$ cat src/rtl/bus_rr_arbiter.sv
// bus_rr_arbiter: round-robin N-master / M-slave shared bus with hold limit and decode error flag
module bus_rr_arbiter #(
    parameter int NUM_M    = 4,
    parameter int NUM_S    = 8,
    parameter int AW       = 8,
    parameter int DW       = 32,
    parameter int SLV_LSB  = 4,
    parameter int MAX_HOLD = 16
) (
    input  logic                clk,
    input  logic                reset_n,
    input  logic [NUM_M-1:0]    M_req,
    input  logic [NUM_M-1:0]    M_wr,
    input  logic [NUM_M*AW-1:0] M_address,
    input  logic [NUM_M*DW-1:0] M_dout,
    output logic [NUM_M-1:0]    M_grant,
    output logic [DW-1:0]       M_din,
    output logic [NUM_S-1:0]    S_sel,
    output logic [AW-1:0]       S_address,
    output logic                S_wr,
    output logic [DW-1:0]       S_din,
    input  logic [NUM_S*DW-1:0] S_dout,
    output logic                decode_err
);
    localparam int OW = $clog2(NUM_M);
    localparam int IW = NUM_S > 1 ? $clog2(NUM_S) : 1;
    localparam int HW = MAX_HOLD > 1 ? $clog2(MAX_HOLD) : 1;
    localparam logic [HW-1:0] HOLD_LAST = HW'(MAX_HOLD > 0 ? MAX_HOLD - 1 : 0);

    typedef enum logic {IDLE, OWNED} state_t;

    state_t            state, state_nx;
    logic [NUM_M-1:0]  grant_nx, others;
    logic [OW-1:0]     rr_ptr, rr_nx, owner, own_nx, start, pick_idx;
    logic [HW-1:0]     hold_cnt, hold_nx;
    logic [AW-1:0]     idx;
    logic [IW-1:0]     rd_idx;
    logic              pick_ok, rearb, act, in_range, rd_valid;

    // Owner index and slave-side mux of the granted master's fields (zero unless it is requesting)
    always_comb begin
        owner     = '0;
        S_address = '0;
        S_wr      = 1'b0;
        S_din     = '0;
        for (int i = 0; i < NUM_M; i++) begin
            if (M_grant[i]) begin
                owner = OW'(i);
                if (M_req[i]) begin
                    S_address = M_address[i*AW +: AW];
                    S_wr      = M_wr[i];
                    S_din     = M_dout[i*DW +: DW];
                end
            end
        end
    end

    assign act      = |(M_grant & M_req);
    assign idx      = S_address >> SLV_LSB;
    assign in_range = int'(idx) < NUM_S;
    assign S_sel    = (act && in_range) ? NUM_S'(1) << idx : '0;

    // The owner is never a candidate: released owners have no request, preempted ones must yield
    assign others = M_req & ~M_grant;
    assign own_nx = OW'((int'(owner) + 1) % NUM_M);
    assign start  = (state == IDLE) ? rr_ptr : own_nx;

    // Round-robin search: first requester at or after start, wrapping
    always_comb begin
        pick_ok  = 1'b0;
        pick_idx = '0;
        for (int k = NUM_M - 1; k >= 0; k--) begin
            if (others[(int'(start) + k) % NUM_M]) begin
                pick_ok  = 1'b1;
                pick_idx = OW'((int'(start) + k) % NUM_M);
            end
        end
    end

    // Next-state: re-arbitrate when idle, on release, or when the hold limit expires under contention
    always_comb begin
        state_nx = state;
        grant_nx = M_grant;
        rr_nx    = rr_ptr;
        hold_nx  = (hold_cnt == HOLD_LAST) ? hold_cnt : hold_cnt + 1'b1;
        rearb    = (state == IDLE) || !M_req[owner] ||
                   (MAX_HOLD > 0 && hold_cnt == HOLD_LAST && |others);
        if (rearb) begin
            hold_nx  = '0;
            state_nx = pick_ok ? OWNED : IDLE;
            grant_nx = pick_ok ? NUM_M'(1) << pick_idx : '0;
            rr_nx    = pick_ok ? OW'((int'(pick_idx) + 1) % NUM_M) : rr_ptr;
        end
    end

    // Arbitration state register
    always_ff @(posedge clk or negedge reset_n) begin
        if (!reset_n) begin
            state    <= IDLE;
            M_grant  <= '0;
            rr_ptr   <= '0;
            hold_cnt <= '0;
        end else begin
            state    <= state_nx;
            M_grant  <= grant_nx;
            rr_ptr   <= rr_nx;
            hold_cnt <= hold_nx;
        end
    end

    // Read-return pipeline stage and decode error pulse
    always_ff @(posedge clk or negedge reset_n) begin
        if (!reset_n) begin
            rd_valid   <= 1'b0;
            rd_idx     <= '0;
            decode_err <= 1'b0;
        end else begin
            rd_valid   <= act && in_range && !S_wr;
            rd_idx     <= idx[IW-1:0];
            decode_err <= act && !in_range;
        end
    end

    // Return the selected slave's data one cycle after its select, zero otherwise
    always_comb begin
        M_din = '0;
        for (int j = 0; j < NUM_S; j++) begin
            if (rd_valid && rd_idx == IW'(j)) M_din = S_dout[j*DW +: DW];
        end
    end
endmodule

$ cat config.mk
export PLATFORM = ihp-sg13g2
export DESIGN_NAME = bus_rr_arbiter
export DESIGN_NICKNAME = d
export VERILOG_FILES = /design/src/rtl/bus_rr_arbiter.sv
export SDC_FILE = /design/constraint.sdc
export NUM_CORES = 1
export LEC_CHECK = 0
export BUFFER_PORTS_ARGS = -buffer_cell sg13g2_buf_2
export CORE_ASPECT_RATIO = 1.5
export CORE_MARGIN = 24
export CORE_UTILIZATION = 31
export DETAILED_ROUTE_END_ITERATION = 6
export GPL_TIMING_DRIVEN = 0
export PLACE_DENSITY_LB_ADDON = 0.08
export SYNTH_ARGS = -nofsm -noshare
export SYNTH_HDL_FRONTEND = slang
export SYNTH_SLANG_ARGS = --single-unit
$ cat constraint.sdc
create_clock -name clk -period 1.48 [get_ports clk]
set_input_delay 0.148 -clock clk [delete_from_list [all_inputs] [get_ports clk]]
set_output_delay 0.148 -clock clk [all_outputs]
set_load 0.02 [all_outputs]
Word level (Yosys, flattened, before mapping)
Index checks and enable logic that the tools add are counted.

Output and inout bits: 86. Bits in registers: 16. Word-level logic and storage cells: 123. Input port bits: 426.

Reductions and logical operators: 24. Shifts and indexed selects: 2. Mux-type cells: 62. $add $sub $neg: 6. Bitwise gates (word level): 7. Order comparisons: 6. Eq/ne operators: 9.

Operator list (number): 32-bit 2-to-1 mux (16); 8-bit 2-to-1 mux (9); 1-bit 2-to-1 mux (22); 2-bit 2-to-1 mux (7); 3-bit == test, second input constant (4); 1-bit logical AND (12); 3-bit by 4-bit < comparator with 1-bit output, second input constant (3); 4-bit 2-to-1 mux (3); 1-bit binary-select mux with 2-bit select (5); 4-bit bitwise AND (2); 4-bit OR reduction (2); 1-bit by 4-bit << shifter with 8-bit output, first input constant (1); 2-bit by 1-bit adder with 2-bit output, second input constant (3); 3-bit by 2-bit == test with 1-bit output, second input constant (2); 2-bit by 3-bit < comparator with 1-bit output, second input constant (2); 2-bit OR reduction (3); 2-bit adder, second input constant (2); 4-bit by 1-bit adder with 4-bit output, second input constant (1); 4-bit == test, second input constant (1); 4-bit < comparator, second input constant (1); 4-bit inverter (1); 1-bit by 2-bit << shifter with 4-bit output, first input constant (1); 1-bit bitwise AND, first input constant (3); 3-bit by 1-bit == test with 1-bit output, second input constant (1); other kinds (6) (9).

Logic depth before layout (Yosys ltp)
Gate-level depths: netlist (run 1).

Depth after elaboration: 17. Gate-level depth with buffers: 9. Mapped depth without buffers: 6.

Worst setup path after synthesis (run 1)
OpenSTA, ideal clock, no wires.

Path type: reg-to-output. Start point: reg M_grant[1]. End point: out S_sel[0]. Buffers on the path: 1. Stages on the path, launching flop included: 8. Data required time: 1332 ps. Setup slack: 165 ps. Arrival: 1167 ps. Cell sequence: dfrbpq_1 > and2_2 > buf_8 > nor2_2 > a221oi_1 > nor3_2 > or2_1 > nor3_1.

Cells in the longest elaborated chain, start to end: 8. Elaborated cells on any way between the ends: 11.

RTL lines: start: declaration (line 16) `output logic [NUM_M-1:0] M_grant,`; start signal: assignment (line 105) `M_grant <= grant_nx;`; 8-bit 2-to-1 mux (*) (line 47) `if (M_grant[i]) begin`; 8-bit 2-to-1 mux (line 49) `if (M_req[i]) begin`; 8-bit 2-to-1 mux (*) (line 47); 8-bit 2-to-1 mux (line 49); 8-bit 2-to-1 mux (*) (line 47); named net S_address[5] (line 19) `output logic [AW-1:0] S_address,`; 4-bit < comparator (line 60) `assign in_range = int'(idx) < NUM_S;`; 1-bit logical AND (line 61) `assign S_sel = (act && in_range) ? NUM_S'(1) << idx : '0;`; 8-bit 2-to-1 mux (*) (line 61); end: declaration (line 18) `output logic [NUM_S-1:0] S_sel,`.

Mark *: on every way through the listed nets, which the timed path passes. The rest lies on a longest branch.

Final worst setup path (run 1)
Start point: reg rd_idx[0]. End point: out M_din[24].

Cells in the longest elaborated chain, start to end: 10. Elaborated cells on any way between the ends: 24.

RTL lines: start: declaration (line 37) `logic [IW-1:0] rd_idx;`; start signal: assignment (line 119) `rd_idx <= idx[IW-1:0];`; 3-bit logical NOT (line 128) `if (rd_valid && rd_idx == IW'(j)) M_din = S_dout[j*DW +: DW];`; 1-bit logical AND (line 128); 32-bit 2-to-1 mux (7 in a row) (line 128); 32-bit 2-to-1 mux (*) (line 128); end: declaration (line 17) `output logic [DW-1:0] M_din,`.

Mark *: on every way between the ends. The rest lies on a longest branch, timed or not.

==> run summary, run 1 <==
status: finished clean
critical path depth: 10
cell chosen for the clock root: sg13g2_buf_8
Pwr Total: 7.94 mW
design area: 13400 sq um
# placed instances: 1145
pins over their fanout limit: 0
worst stage delay on the critical path: 0.18 ns
remaining design rule violation count: 0
Placed Area: 11600 sq um
maximum number of buffers from clock root to sink: 2
slowest cell on the critical path: sg13g2_dfrbpq_2
vertical die dimension: 227 um
fraction of synthesized area in multiplexers: 0.0833
parity-gate share of the synthesized area counting xor and xnor cells: 0.00220
share of final-layout standard cells stronger than drive strength 1: 0.552
Detail Placement HPWL: 41500 um
number of iterations in the first detailed-routing pass: 5
Area contributors post-synth: sg13g2_a22oi_1 (16%), sg13g2_nor2_1 (12%), sg13g2_a221oi_1 (12%), sg13g2_dfrbpq_1 (12%), sg13g2_mux2_1 (6.6%)
average via count per standard cell: 6.12
destination of the critical timing path: M_din[24]
reported max-cap violation count: 0
ANT cells: 0
count of cell types in the netlist: 32
cell area after technology mapping: 6600 sq um
worst setup path startpoint: rd_idx[0]
endpoint arrival time on the critical path: 1.32 ns
maximum achievable frequency: 682 MHz
total congestion overflow: 0
CP Cell Sequence: buf_8, buf_16, and2_2, nor2b_2, buf_8, buf_16, buf_1, a22oi_1, nand4_1, buf_2
share of the clock period used by the worst path after layout: 0.990
net count after synthesis: 1013
worst reg2reg path depth: 9
uppermost routed layer: Metal5
crit path max fanout: 7
post-route setup slack: 0.0141 ns
Data required, critical path: 1.33 ns
transition time at the pin with the least slew margin: 0.257 ns
number of clock sinks: 16
leakage dissipation: 559 nW
origin of the critical flop-to-flop path: M_grant[1]
Layout area overhead: 103%
dominant cell type by area after synthesis: sg13g2_a22oi_1
end of the worst register-to-register path: rr_ptr[0]
total number of vias: 7424
final number of setup-violating endpoints: 0
count of final max-slew check failures: 0
hold violation total from the final report: 0
number of instances in the synthesized netlist: 587
global-route wire length before repair: 62200 um
routability-driven placement congestion ratio: 0.713
worst voltage drop across the vdd grid: 0.0114 V
Yosys top cell area share: 0.160
Rel. slew slack: 0.897
latest clock arrival within the worst-skew pair: 0.14 ns
number of antenna violations at the first check in global routing: 0
post-layout minimum cycle time: 1.47 ns
Hold Worst Slack: 0.198 ns
Routed WL per cell: 38.9 um
FP Rows: 46
unrepaired setup endpoints after global routing: yes
number of storage elements in the synthesis netlist: 16
hold buffer count at CTS: 0
CTS buffer count: 5
Critical Setup Path Class: reg -> out
compound-gate portion of the synthesized area: 0.331
non-filler cells, final: 1214
Synthesis Warnings: 1
delay-heaviest family, CP: buffers and inverters
power per cell area: 592 nW/um^2
number of buffer and inverter instances along the worst setup path: 6
commonest non-fill, non-tap cells in the layout: sg13g2_buf_2 (541), sg13g2_nor2_1 (100), sg13g2_a22oi_1 (97), sg13g2_buf_1 (63)
clock edge transition at the registers on the reported setup and hold paths: 0.02 ns
Placeable Area: 20700 sq um
routed wire length: 47200 um
simple-gate portion of the synthesized area: 0.371
skew final: 0.00116 ns
die extent in x: 167 um
number of nets in the layout: 1642
Port Buffers: 511
sequential element share of the synthesized area: 0.119
starting utilization of the core area: 0.319
Critical Path End Type: primary output
Total Routing Usage GR: 0.155
I/O pin cnt: 512
vias in the first global route: 6888
residual antenna-violating net count after detailed routing: 0
H-tree depth reported by CTS: 2
TritonCTS clock tree: done
main combinational cell family by area after synthesis: simple AND/OR/NAND/NOR gates
final setup TNS: 0 ns
r2r setup slk: 0.16 ns
initial detailed-routing violation count: 589
startpoint types: flip-flop
post-route Metal2 wirelength: 21900 um
most common cell after layout, fill and taps aside: sg13g2_buf_2
average size of a mapped cell: 11.2 sq um
tap cell instance count: 0
Metal4 routed WL: 3080 um
pin count of the biggest net entering global routing: 9
final cell utilization of the core: 0.647
area of the die: 37900 sq um
worst setup timing slack at the placement stage: -0.540 ns
Metal3 wire length: 22200 um
min-delay worst type: in -> async
[kinds of logic after synthesis]
family                 after synthesis
AO/OA/AOI/OAI                      189
XOR/XNOR                             1
buffers and inverters               70
flip-flops                          16
multiplexers                        27
AND/OR/NAND/NOR                    284
[timing repair]
action / 4_1_cts / 5_1_grt
endpoints found under the setup margin: 68 / 71
resized for setup: 144 / 68
pin swaps: 28 / 33
setup buffers: 33 / 37
[worst register-to-register path, stage delays in order, from the launching register on]
cell             delay (ns)
sg13g2_dfrbpq_2        0.19
sg13g2_buf_1           0.07
sg13g2_buf_1           0.07
sg13g2_buf_1           0.07
sg13g2_nor2b_1         0.05
sg13g2_or3_1           0.08
sg13g2_a22oi_1         0.07
sg13g2_nand2b_2        0.16
sg13g2_o21ai_1         0.24
sg13g2_mux2_1          0.21
[routing by layer]
metal,GRT usage,vias to the layer above
Metal5,0,-
Metal4,0.00377,8
Metal3,0.259,412
Metal2,0.370,3498
Metal1,-,3506
[flip-flops by register name, indices dropped and copies added (netlist names)]
name,cells
rd_idx,3
decode_err,1
M_grant,4
hold_cnt,4
state,1
rd_valid,1
rr_ptr,2
[area by class of cell]
| type | count | area, sq um |
|---|---|---|
| buffer | 54 | 802 |
| inverter | 12 | 83.5 |
| fill | 1243 | 7300 |
| multi-input combinational | 501 | 5310 |
| timing repair buffer | 626 | 6300 |
| sequential | 16 | 797 |
| clock buffer | 5 | 118 |
[how the worst min path moves through the flow]
stage | from | to
finish | reset_n | rd_valid
global placement | hold_cnt[2] | hold_cnt[2]
global route | reset_n | rd_valid
CTS | reset_n | rd_valid
detailed placement | hold_cnt[2] | hold_cnt[2]
floorplan | reset_n | M_grant[0]
[cell usage after synthesis, drive strengths merged]
cell	n
mux4	3
nor2b	20
nand2b	18
nand3b	4
mux2	24
and4	1
nor3	47
and2	10
nand4	12
nor4	1
nand3	17
inv	12
o21ai	20
nand2	25
xor2	1
a21oi	18
dfrbpq	16
a221oi	54
or2	13
buf	58
or3	2
a22oi	97
nor2	114
[report_power, final]
part	total (mW)	internal (mW)	switching, mW
clock	0.360	0.248	0.112
combinational	6.62	3.27	3.35
sequential	0.960	0.851	0.109
total	7.94	4.37	3.57
Note: power is estimated with default switching activity, not from simulation.
==> run 2, diff against run 1 <==
--- a/config.mk
+++ b/config.mk
@@ -5,6 +5,7 @@
 export SDC_FILE = /design/constraint.sdc
 export NUM_CORES = 1
 export LEC_CHECK = 0
+export ABC_AREA = 1
 export BUFFER_PORTS_ARGS = -buffer_cell sg13g2_buf_2
 export CORE_ASPECT_RATIO = 1.5
 export CORE_MARGIN = 24
==> run 2 against run 1 <==
  * Register-to-register slack worse by 0.05 ns
  * First-iteration DRC count increased by 37%
  * Combinational power is 21% lower
  * Count of clock-buffer cells in the layout stayed put
  * Synthesized area down 11%
  * Synthesized cell count decreased by 5.5%
  * Clock skew hardly changed
  * Clock power hardly changed
  * Fmax rose by 2.8%
  * Via count fell by 2.4%
  * Largest cell class unchanged
  * Highest routed layer unchanged
==> run summary, run 2 <==
largest registers ranked by flip-flop count: M_grant: 4 flops, hold_cnt: 4 flops, rd_idx: 3 flops
total congestion overflow: 0
most common cell after layout, fill and taps aside: sg13g2_buf_2
endpoint arrival time on the critical path: 1.28 ns
starting utilization of the core area: 0.322
main combinational cell family by area after synthesis: simple AND/OR/NAND/NOR gates
transition time at the pin with the least slew margin: 0.251 ns
worst voltage drop across the vdd grid: 0.0128 V
Area contributors post-synth: sg13g2_a22oi_1 (24%), sg13g2_dfrbpq_1 (13%), sg13g2_nor3_1 (12%), sg13g2_a221oi_1 (9.9%), sg13g2_nor2_1 (7.8%)
fraction of synthesized area in multiplexers: 0
Rel. slew slack: 0.900
count of cell types in the netlist: 27
Synthesis Warnings: 1
post-layout minimum cycle time: 1.43 ns
hold buffer count at CTS: 0
Total Routing Usage GR: 0.165
Layout area overhead: 99.5%
Placeable Area: 18300 sq um
I/O pin cnt: 512
global-route wire length before repair: 60100 um
grt Metal4 use: 0.0176
final number of setup-violating endpoints: 0
die extent in x: 160 um
cell area after technology mapping: 5870 sq um
H-tree depth reported by CTS: 2
average size of a mapped cell: 10.6 sq um
cell occurring most often along the worst timing path: sg13g2_buf_2
Post-synth top cells: sg13g2_a22oi_1 (131), sg13g2_nor3_1 (79), sg13g2_nor2_1 (63)
post-route setup slack: 0.0544 ns
Data required, critical path: 1.33 ns
Filler cells: 1112
sequential cell area: 791 sq um
Yosys top cell area share: 0.242
status: finished clean
number of nets in the layout: 1575
grt Metal3 use: 0.277
Port Buffers: 511
number of iterations in the first detailed-routing pass: 5
routability-driven placement congestion ratio: 0.759
number of instances in the synthesized netlist: 555
leakage dissipation: 488 nW
Detail Placement HPWL: 41000 um
vias in the first global route: 6639
dominant cell type by area after synthesis: sg13g2_a22oi_1
ANT cells: 0
cell chosen for the clock root: sg13g2_buf_8
compound-gate portion of the synthesized area: 0.372
Critical Setup Path Class: reg -> out
GRT busiest layer: Metal2
vertical die dimension: 217 um
parity-gate share of the synthesized area counting xor and xnor cells: 0.00247
min-delay worst type: in -> reg
number of antenna violations at the first check in global routing: 0
crit path max fanout: 8
Pwr Total: 6.56 mW
Routed WL per cell: 39.8 um
worst setup timing slack at the placement stage: -0.255 ns
share of final-layout standard cells stronger than drive strength 1: 0.560
latest clock arrival within the worst-skew pair: 0.14 ns
commonest non-fill, non-tap cells in the layout: sg13g2_buf_2 (546), sg13g2_a22oi_1 (131), sg13g2_nor3_1 (73), sg13g2_nor2_1 (61), sg13g2_buf_1 (52)
FP Rows: 43
simple-gate portion of the synthesized area: 0.398
pin count of the biggest net entering global routing: 9
reported max-cap violation count: 0
skew final: 0.000800 ns
net count after synthesis: 981
power per cell area: 560 nW/um^2
slowest cell on the critical path: sg13g2_nor4_2
maximum number of buffers from clock root to sink: 2
pins over their fanout limit: 0
tap cell instance count: 0
most instantiated flip-flop cell in the synthesis netlist: sg13g2_dfrbpq_1
CP Cell Sequence: inv_2, nor4_2, buf_2, buf_2, a22oi_1, nand4_1, buf_2
total number of vias: 7247
initial detailed-routing violation count: 808
Critical Path End Type: primary output
residual antenna-violating net count after detailed routing: 0
average via count per standard cell: 6.32
startpoint types: flip-flop
TritonCTS clock tree: done
worst stage delay on the critical path: 0.25 ns
sequential element share of the synthesized area: 0.134
number of storage elements in the synthesis netlist: 16
remaining design rule violation count: 0
routed wire length: 45700 um
clock edge transition at the registers on the reported setup and hold paths: 0.02 ns
Global Route Metal2 Usage: 0.376
number of clock sinks: 16
share of the clock period used by the worst path after layout: 0.963
count of final max-slew check failures: 0
CTS buffer count: 5
area of the die: 34700 sq um
cell with the most instances after synthesis: sg13g2_a22oi_1
multi-input combinational cell area: 4630 sq um
hold violation total from the final report: 0
maximum achievable frequency: 701 MHz
## run 2: changes by cell type in the layout (fill, tap and decap cells not counted), moves of 12 or more
cell / before / now
sg13g2_a21oi_1: 18 / 3
sg13g2_a221oi_1: 54 / 40
sg13g2_a22oi_1: 97 / 131
sg13g2_buf_8: 54 / 16
sg13g2_inv_1: 10 / 22
sg13g2_mux2_1: 24 / 0
sg13g2_nand2_1: 18 / 41
sg13g2_nand2_2: 7 / 19
sg13g2_nand4_1: 12 / 33
sg13g2_nor2_1: 100 / 61
sg13g2_nor2b_1: 17 / 2
sg13g2_nor3_1: 39 / 73
sg13g2_or2_1: 13 / 0
## run 2: what timing repair did
action,4_1_cts,5_1_grt
endpoints found under the hold margin,0,0
setup endpoints to repair,74,67
pin swaps,4,15
gates resized for setup,69,72
setup buffers,4,23
## run 2: path summary, 6_finish.rpt
check	from	to	slack (ns)	cells past startpoint
worst min-delay path	M_address[7]	decode_err	0.30	3
worst max-delay path	rd_idx[1]	M_din[14]	0.05	7
max in group asynchronous	reset_n	M_grant[0]	1.03	2
min in group asynchronous	reset_n	M_grant[1]	0.42	2
worst max register to register	M_grant[2]	rr_ptr[1]	0.11	14
worst min register to register	rr_ptr[1]	rr_ptr[1]	0.31	2
## run 2: metrics by stage
stage	TNS, ns	cell area [sq um]	instances	hold WS, ns	util
2_1_floorplan	0	5870	555	0.245	-
3_3_place_gp	-0.479	10500	1066	0.304	0.576
3_5_place_dp	-5.83	10900	1116	0.301	0.595
4_1_cts	-0.0101	11200	1125	0.293	0.615
5_1_grt	-0.201	11700	1147	0.315	0.642
6_report	0	11700	1147	0.300	0.642
## run 2: logic make-up after synthesis
kind of cell,Yosys count
AOI/OAI and AO/OA,190
buffers and inverters,81
and+or+nand+nor,267
xor gates and xnor gates,1
DFF,16
## run 2: worst max-delay path: cells and delay by family, from the launching register on
family	cells	cell delay, ns
flops	1	0.21
compound gates	1	0.12
simple gates	2	0.32
buf+inv	4	0.49
## run 2: cell type report
type                       count  share of cell area
buffer                        47              0.0367
clock buffer                   5              0.0101
inverter                      33              0.0180
multi-input combinational    458               0.395
sequential                    16              0.0675
timing repair buffer         588               0.473
## run 2: power breakdown
group	switching (mW)	internal, mW
sequential	0.0894	0.871
combinational	3.11	2.13
clock	0.111	0.248
## run 2: routing by layer
layer,vias to the layer above,routed length (um),share of wire
Metal5,-,37,0.00081
Metal4,8,4420,0.097
Metal3,466,22300,0.49
Metal2,3410,18900,0.41
Metal1,3363,-,-
